## config.mk

```make
export PLATFORM = asap7
export DESIGN_NAME = imem_port_arbiter
export DESIGN_NICKNAME = d
export VERILOG_FILES = /design/src/rtl/imem_port_arbiter_pkg.sv /design/src/rtl/rr_arb2.sv /design/src/rtl/imem_port_arbiter.sv
export SDC_FILE = /design/constraint.sdc
export NUM_CORES = 1
export LEC_CHECK = 0
export ABC_AREA = 1
export BUFFER_PORTS_ARGS = -buffer_cell BUFx2_ASAP7_75t_R
export CAP_MARGIN = 15
export CORE_ASPECT_RATIO = 1.4
export CORE_MARGIN = 2.5
export CORE_UTILIZATION = 30
export CORNER = BC
export DETAILED_ROUTE_END_ITERATION = 12
export MAX_ROUTING_LAYER = M5
export REMOVE_ABC_BUFFERS = 1
export SLEW_MARGIN = 20
export SYNTH_ARGS = -nofsm -noshare
export SYNTH_HDL_FRONTEND = slang
export SYNTH_HIERARCHICAL = 1
export SYNTH_MINIMUM_KEEP_SIZE = 0
export SYNTH_SLANG_ARGS = --single-unit
```

## constraint.sdc

```tcl
# times in ps, capacitances in fF
create_clock -name clk -period 445 [get_ports clk]
set_input_delay 22.25 -clock clk [delete_from_list [all_inputs] [get_ports clk]]
set_output_delay 22.25 -clock clk [all_outputs]
set_load 3 [all_outputs]
```

## src/rtl/imem_port_arbiter_pkg.sv

```systemverilog
// rtl/imem_port_arbiter_pkg.sv - shared types and port indices for the imem port arbiter
package imem_port_arbiter_pkg;

    typedef enum logic {
        IDLE = 1'b0,
        OWN1 = 1'b1
    } state_e;

    localparam int P_FETCH = 0;
    localparam int P_LOAD  = 1;

endpackage

```

## src/rtl/rr_arb2.sv

```systemverilog
// rtl/rr_arb2.sv - two-way round-robin picker with its preference pointer
module rr_arb2
    import imem_port_arbiter_pkg::*;
(
    input  logic       clk,
    input  logic       rst_n,
    input  logic [1:0] req_i,
    input  logic [1:0] gnt_i,
    input  logic       clr_i,
    output logic [1:0] pick_o
);

    logic ptr_q;
    logic ptr_d;

    always_comb begin
        pick_o = 2'b00;
        if (req_i[P_FETCH] && (!req_i[P_LOAD] || (ptr_q == 1'(P_FETCH)))) begin
            pick_o[P_FETCH] = 1'b1;
        end else if (req_i[P_LOAD]) begin
            pick_o[P_LOAD] = 1'b1;
        end
    end

    // The pointer names the preferred port: the loser of the last actual grant.
    // A lock release with no grant that cycle hands preference back to fetch.
    always_comb begin
        ptr_d = ptr_q;
        if (gnt_i[P_FETCH]) begin
            ptr_d = 1'(P_LOAD);
        end else if (gnt_i[P_LOAD] || clr_i) begin
            ptr_d = 1'(P_FETCH);
        end
    end

    always_ff @(posedge clk or negedge rst_n) begin
        if (!rst_n) begin
            ptr_q <= 1'b0;
        end else begin
            ptr_q <= ptr_d;
        end
    end

endmodule

```

## src/rtl/imem_port_arbiter.sv

```systemverilog
// rtl/imem_port_arbiter.sv - fetch/loader arbiter in front of the single-port instruction sram
module imem_port_arbiter
    import imem_port_arbiter_pkg::*;
#(
    parameter int ADDR_W    = 32,
    parameter int DATA_W    = 32,
    parameter int MAX_BURST = 4
) (
    input  logic              clk,
    input  logic              rst_n,
    input  logic              req0,
    input  logic [ADDR_W-1:0] addr0,
    output logic              gnt0,
    output logic              rvalid0,
    output logic [DATA_W-1:0] rdata0,
    input  logic              req1,
    input  logic              we1,
    input  logic              lock1,
    input  logic [ADDR_W-1:0] addr1,
    input  logic [DATA_W-1:0] wdata1,
    output logic              gnt1,
    output logic              rvalid1,
    output logic [DATA_W-1:0] rdata1,
    output logic              sram_cs,
    output logic              sram_oe,
    output logic              sram_we,
    output logic [ADDR_W-1:0] sram_addr,
    output logic [DATA_W-1:0] sram_din,
    input  logic [DATA_W-1:0] sram_dout
);

    localparam logic [3:0] MAX_B   = 4'(MAX_BURST);
    localparam logic       LOCK_EN = (MAX_BURST > 1);

    state_e            state_q;
    logic [3:0]        burst_q;
    logic              rvalid0_q;
    logic              rvalid1_q;
    logic [DATA_W-1:0] rdata0_q;
    logic [DATA_W-1:0] rdata1_q;

    logic [1:0] arb_req;
    logic [1:0] pick;
    logic [1:0] gnt;
    logic       own_exit;
    logic       burst_last;

    // Requests are masked while reset is asserted so the grants and sram pins
    // drop together with the registered state.
    assign arb_req = rst_n ? {req1, req0} : 2'b00;

    always_comb begin
        gnt = 2'b00;
        if (state_q == OWN1) begin
            gnt[P_LOAD]  = arb_req[P_LOAD];
            gnt[P_FETCH] = arb_req[P_FETCH] & ~arb_req[P_LOAD];
        end else begin
            gnt = pick;
        end
    end

    assign burst_last = ((burst_q + 4'd1) >= MAX_B);
    assign own_exit   = (state_q == OWN1) && (!req1 || !lock1 || burst_last);

    rr_arb2 u_rr_arb2 (
        .clk    (clk),
        .rst_n  (rst_n),
        .req_i  (arb_req),
        .gnt_i  (gnt),
        .clr_i  (own_exit),
        .pick_o (pick)
    );

    assign gnt0 = gnt[P_FETCH];
    assign gnt1 = gnt[P_LOAD];

    always_comb begin
        sram_cs   = gnt0 | gnt1;
        sram_oe   = gnt0 | (gnt1 & ~we1);
        sram_we   = gnt1 & we1;
        sram_addr = '0;
        sram_din  = '0;
        if (gnt1) begin
            sram_addr = addr1;
            sram_din  = wdata1;
        end else if (gnt0) begin
            sram_addr = addr0;
        end
    end

    always_ff @(posedge clk or negedge rst_n) begin
        if (!rst_n) begin
            state_q   <= IDLE;
            burst_q   <= 4'd0;
            rvalid0_q <= 1'b0;
            rvalid1_q <= 1'b0;
            rdata0_q  <= '0;
            rdata1_q  <= '0;
        end else begin
            case (state_q)
                IDLE: begin
                    if (gnt1 && lock1 && LOCK_EN) begin
                        state_q <= OWN1;
                        burst_q <= 4'd1;
                    end
                end
                OWN1: begin
                    if (own_exit) begin
                        state_q <= IDLE;
                        burst_q <= 4'd0;
                    end else begin
                        burst_q <= burst_q + 4'd1;
                    end
                end
                default: state_q <= IDLE;
            endcase

            rvalid0_q <= gnt0;
            rvalid1_q <= gnt1 & ~we1;
            if (gnt0) begin
                rdata0_q <= sram_dout;
            end
            if (gnt1 && !we1) begin
                rdata1_q <= sram_dout;
            end
        end
    end

    assign rvalid0 = rvalid0_q;
    assign rvalid1 = rvalid1_q;
    assign rdata0  = rdata0_q;
    assign rdata1  = rdata1_q;

endmodule

```

==> results by group <==
Outcome
  – Status: completed

Finish
  – Layout Nets: 997
  – Reg area: 26.5 µm²
  – Fin cells: 996
  – Area Growth Syn to Fin: 43.8%
  – Filler cells: roughly 1200
  – Commonest cells after routing, fill and taps aside: 309 x BUFx2, 139 x NAND2x1, 101 x OAI21x1
  – Multi-input gate area: 33.1 µm²
  – Share of cells above drive strength 1: roughly 43%
  – Commonest non-fill, non-tap cell in the layout: BUFx2
  – ANT cells: 0
  – Fin util: 44.3%

Placement
  – Placer Congestion: 0.576
  – PortBufs: about 270
  – Post-Place Cells: 940
  – Placed wire-length estimate: 1.73 mm
  – Pre-CTS WS: approximately 140 ps

Critical path
  – Startpoint Class: register
  – CP Data Arrival Time: 368 ps
  – Path depth of the worst reg2reg path: 8
  – Crit-path max cell delay: roughly 47 ps
  – RR Endpoint: rdata1[21]
  – Cell Chain, Critical Path: INVx3 > OA21x2 > NAND2x1 > OAI21x1 > BUFx24 > BUFx24 > NAND2x1 > OAI21x1 > BUFx2
  – Critical R2R Launch: u_rr_arb2/ptr_q
  – CP endpoint kind: output port
  – Crit path to: sram_addr[10]
  – CP Class: reg -> out
  – R2R setup slack: 140 ps
  – Crit path required time: 423 ps
  – CP max-delay cell: DFFASRHQNx1
  – Crit Path Max Fanout: 107
  – Crit path from: u_rr_arb2/ptr_q

STA
  – Worst hold slack: 2.29 ps
  – Worst clock skew: 4.29 ps
  – Total Neg Setup Slack: 0 ps
  – RSZ-0062 raised after global routing: false
  – Slew HR: 24.9%
  – Slew Viols, Final: 0
  – Worst-margin pin slew: 240 ps
  – Tcrit/Tclk final: 87.7%
  – Fin. Hold Viols: 0
  – FMAX: 2560 MHz
  – Worst setup margin: between 50 and 60 ps
  – Final setup violation count: 0
  – Min Tclk post-route: 390 ps

Route
  – Vias/cell: 5.44
  – Pre-antenna DRT Iters: 4
  – DR iter-0 viols: between 100 and 150
  – Wirelength per Cell: 2.13 µm
  – Drt total wl: approximately 2.1 mm
  – Final ANT Viol Nets: 0
  – Drc violations: 0
  – Vias: roughly 5400

Yosys
  – Unique cell type count in the Yosys netlist: 20
  – Mapped Cells: 504
  – Post-synthesis compound-gate area fraction: 18.8%
  – XOR/XNOR share of the synthesized area: 0%
  – Mean post-synth cell area: 0.132 µm²
  – Simple-Gate Fraction of Synth Area: 30.8%
  – Post-synthesis adder-cell area fraction: 0%
  – Yosys warnings: 33
  – Post-synthesis sequential area ratio: 39.8%
  – Synth Register Bits: 70
  – Mapped Area: 66.7 µm²
  – Largest family of logic cells by synthesized area: simple AND/OR/NAND/NOR gates

Clocking
  – Clock-pin slew on the worst setup and hold paths: 20 ps
  – Total CTS buffers: 9
  – CTS tree: built
  – CTS root buf: BUFx4
  – Setup Buffers After CTS: 0
  – Clock buffer depth: 2
  – Clock latency on the worst-skew pair: around 48 ps
  – Sink Count: 70
  – CTS HTree Levels: 3

Global route
  – Largest net degree at the start of global routing: 128
  – Global-route wire length before repair: 3.13 mm
  – Vias in the first global route: 5245
  – Grt total ovfl: 0
  – Total GRT Usage: 8.38%

Power
  – Max VDD drop: 2.45 mV
  – Leakage power: 49.0 nW
  – Flop pwr share: 31.4%
  – Power Density: 15200 nW/µm²
  – Power Internal: 802 µW
  – Switch share: 44.9%
  – Switching pwr: 655 µW
  – Combinational share of power: 56.2%
  – Part of the power in the clock network: around 12%

Floorplanning
  – Die W: 17.6 µm
  – Num ports: 269
  – Site Rows: 64
  – Initial core utilization: a little under a third
  – Die Y-Extent: 22.6 µm
  – Core area: 216 µm²
  – Die ar.: 398 µm²

Job
  – Total of max-cap violations: 0

Hold path
  – Min-Delay Path Depth: 4
  – Hold Crit Class: in -> reg
-- state kept, by name, indices dropped and copies added, names as in the netlist --
signal / cells
state_q: 1
rdata1: 32
rdata0: 32
rvalid1: 1
burst_q: 2
rvalid0: 1
u_rr_arb2/ptr_q: 1
-- per-layer routing --
layer	vias up	track usage (%)	routed length, µm
M1	2185	-	-
M2	2757	11.1	635
M3	383	10.9	844
M4	97	7.49	500
M5	0	2.77	140
M6	0	-	0
M7	-	-	0
-- cells in the mapped netlist --
cell type,number,area [µm²]
INVx4,1,0.0875
NOR2x1,1,0.0875
INVx3,2,0.146
AO21x1,2,0.175
AND2x2,33,2.89
NAND2x2,1,0.146
BUFx3,16,1.40
TIEHIx1,2,0.0875
AOI21x1,1,0.117
AND2x4,1,0.146
BUFx2,12,0.875
INVx1,78,3.41
OA21x2,3,0.306
DFFASRHQNx1,70,26.5
NAND3x1,32,5.13
OAI21x1,101,11.8
OAI22x1,1,0.146
BUFx4f,4,0.467
BUFx6f,4,0.583
NAND2x1,139,12.2
-- per-stage QoR --
stage | instance area [µm²] | power [mW]
after CTS | 95.4 | 1.47
after global placement | 90.7 | 1.28
after global routing | 95.8 | 1.53
after floorplan | 66.3 | 1.08
after detailed placement | 90.7 | 1.28
final | 95.8 | 1.46
-- area by class of cell --
class / instances / area share (%)
inverter: 81 / 3.82
tie: 70 / 3.19
clock inverter: 2 / 0.152
tap: 128 / 3.89
timing repair buffer: 316 / 25.0
multi-input combinational: 315 / 34.5
clock buffer: 14 / 1.78
sequential: 70 / 27.7
-- logic make-up (layout without fill, tap and decap cells) --
| kind of cell | Yosys count | in the layout |
|---|---|---|
| other cells | 2 | 70 |
| buf+inv | 117 | 413 |
| compound gates | 108 | 108 |
| simple gates | 207 | 207 |
| flops | 70 | 70 |
-- critical path: cells and delay by family, from the launching register on --
kind / cells / cell delay [ps]
compound gates: 3 / 60
flops: 1 / 47
simple gates: 2 / 48
buf+inv: 4 / 88
-- how the worst min path moves through the flow --
stage,start,to,slack [ps]
2_1_floorplan,rst_n,burst_q[0],5
3_3_place_gp,rst_n,state_q,34
3_5_place_dp,rst_n,state_q,34
4_1_cts,sram_dout[21],rdata0[21],0.4
5_1_grt,sram_dout[21],rdata0[21],0.3
6_report,sram_dout[1],rdata0[1],2
-- power by group through the flow --
stage	combinational [mW]	clock, mW	sequential [mW]
final	0.819	0.181	0.458
after global routing	0.871	0.191	0.465
after CTS	0.825	0.185	0.459
after detailed placement	0.816	0	0.466
after global placement	0.814	0	0.465
after floorplan	0.619	0	0.459
-- what timing repair did --
item	4_1_cts	5_1_grt
hold endpoints to repair	81	0
resized for setup	0	0
hold buffers	39	0
No activity file was read; power rests on OpenSTA's default activity.
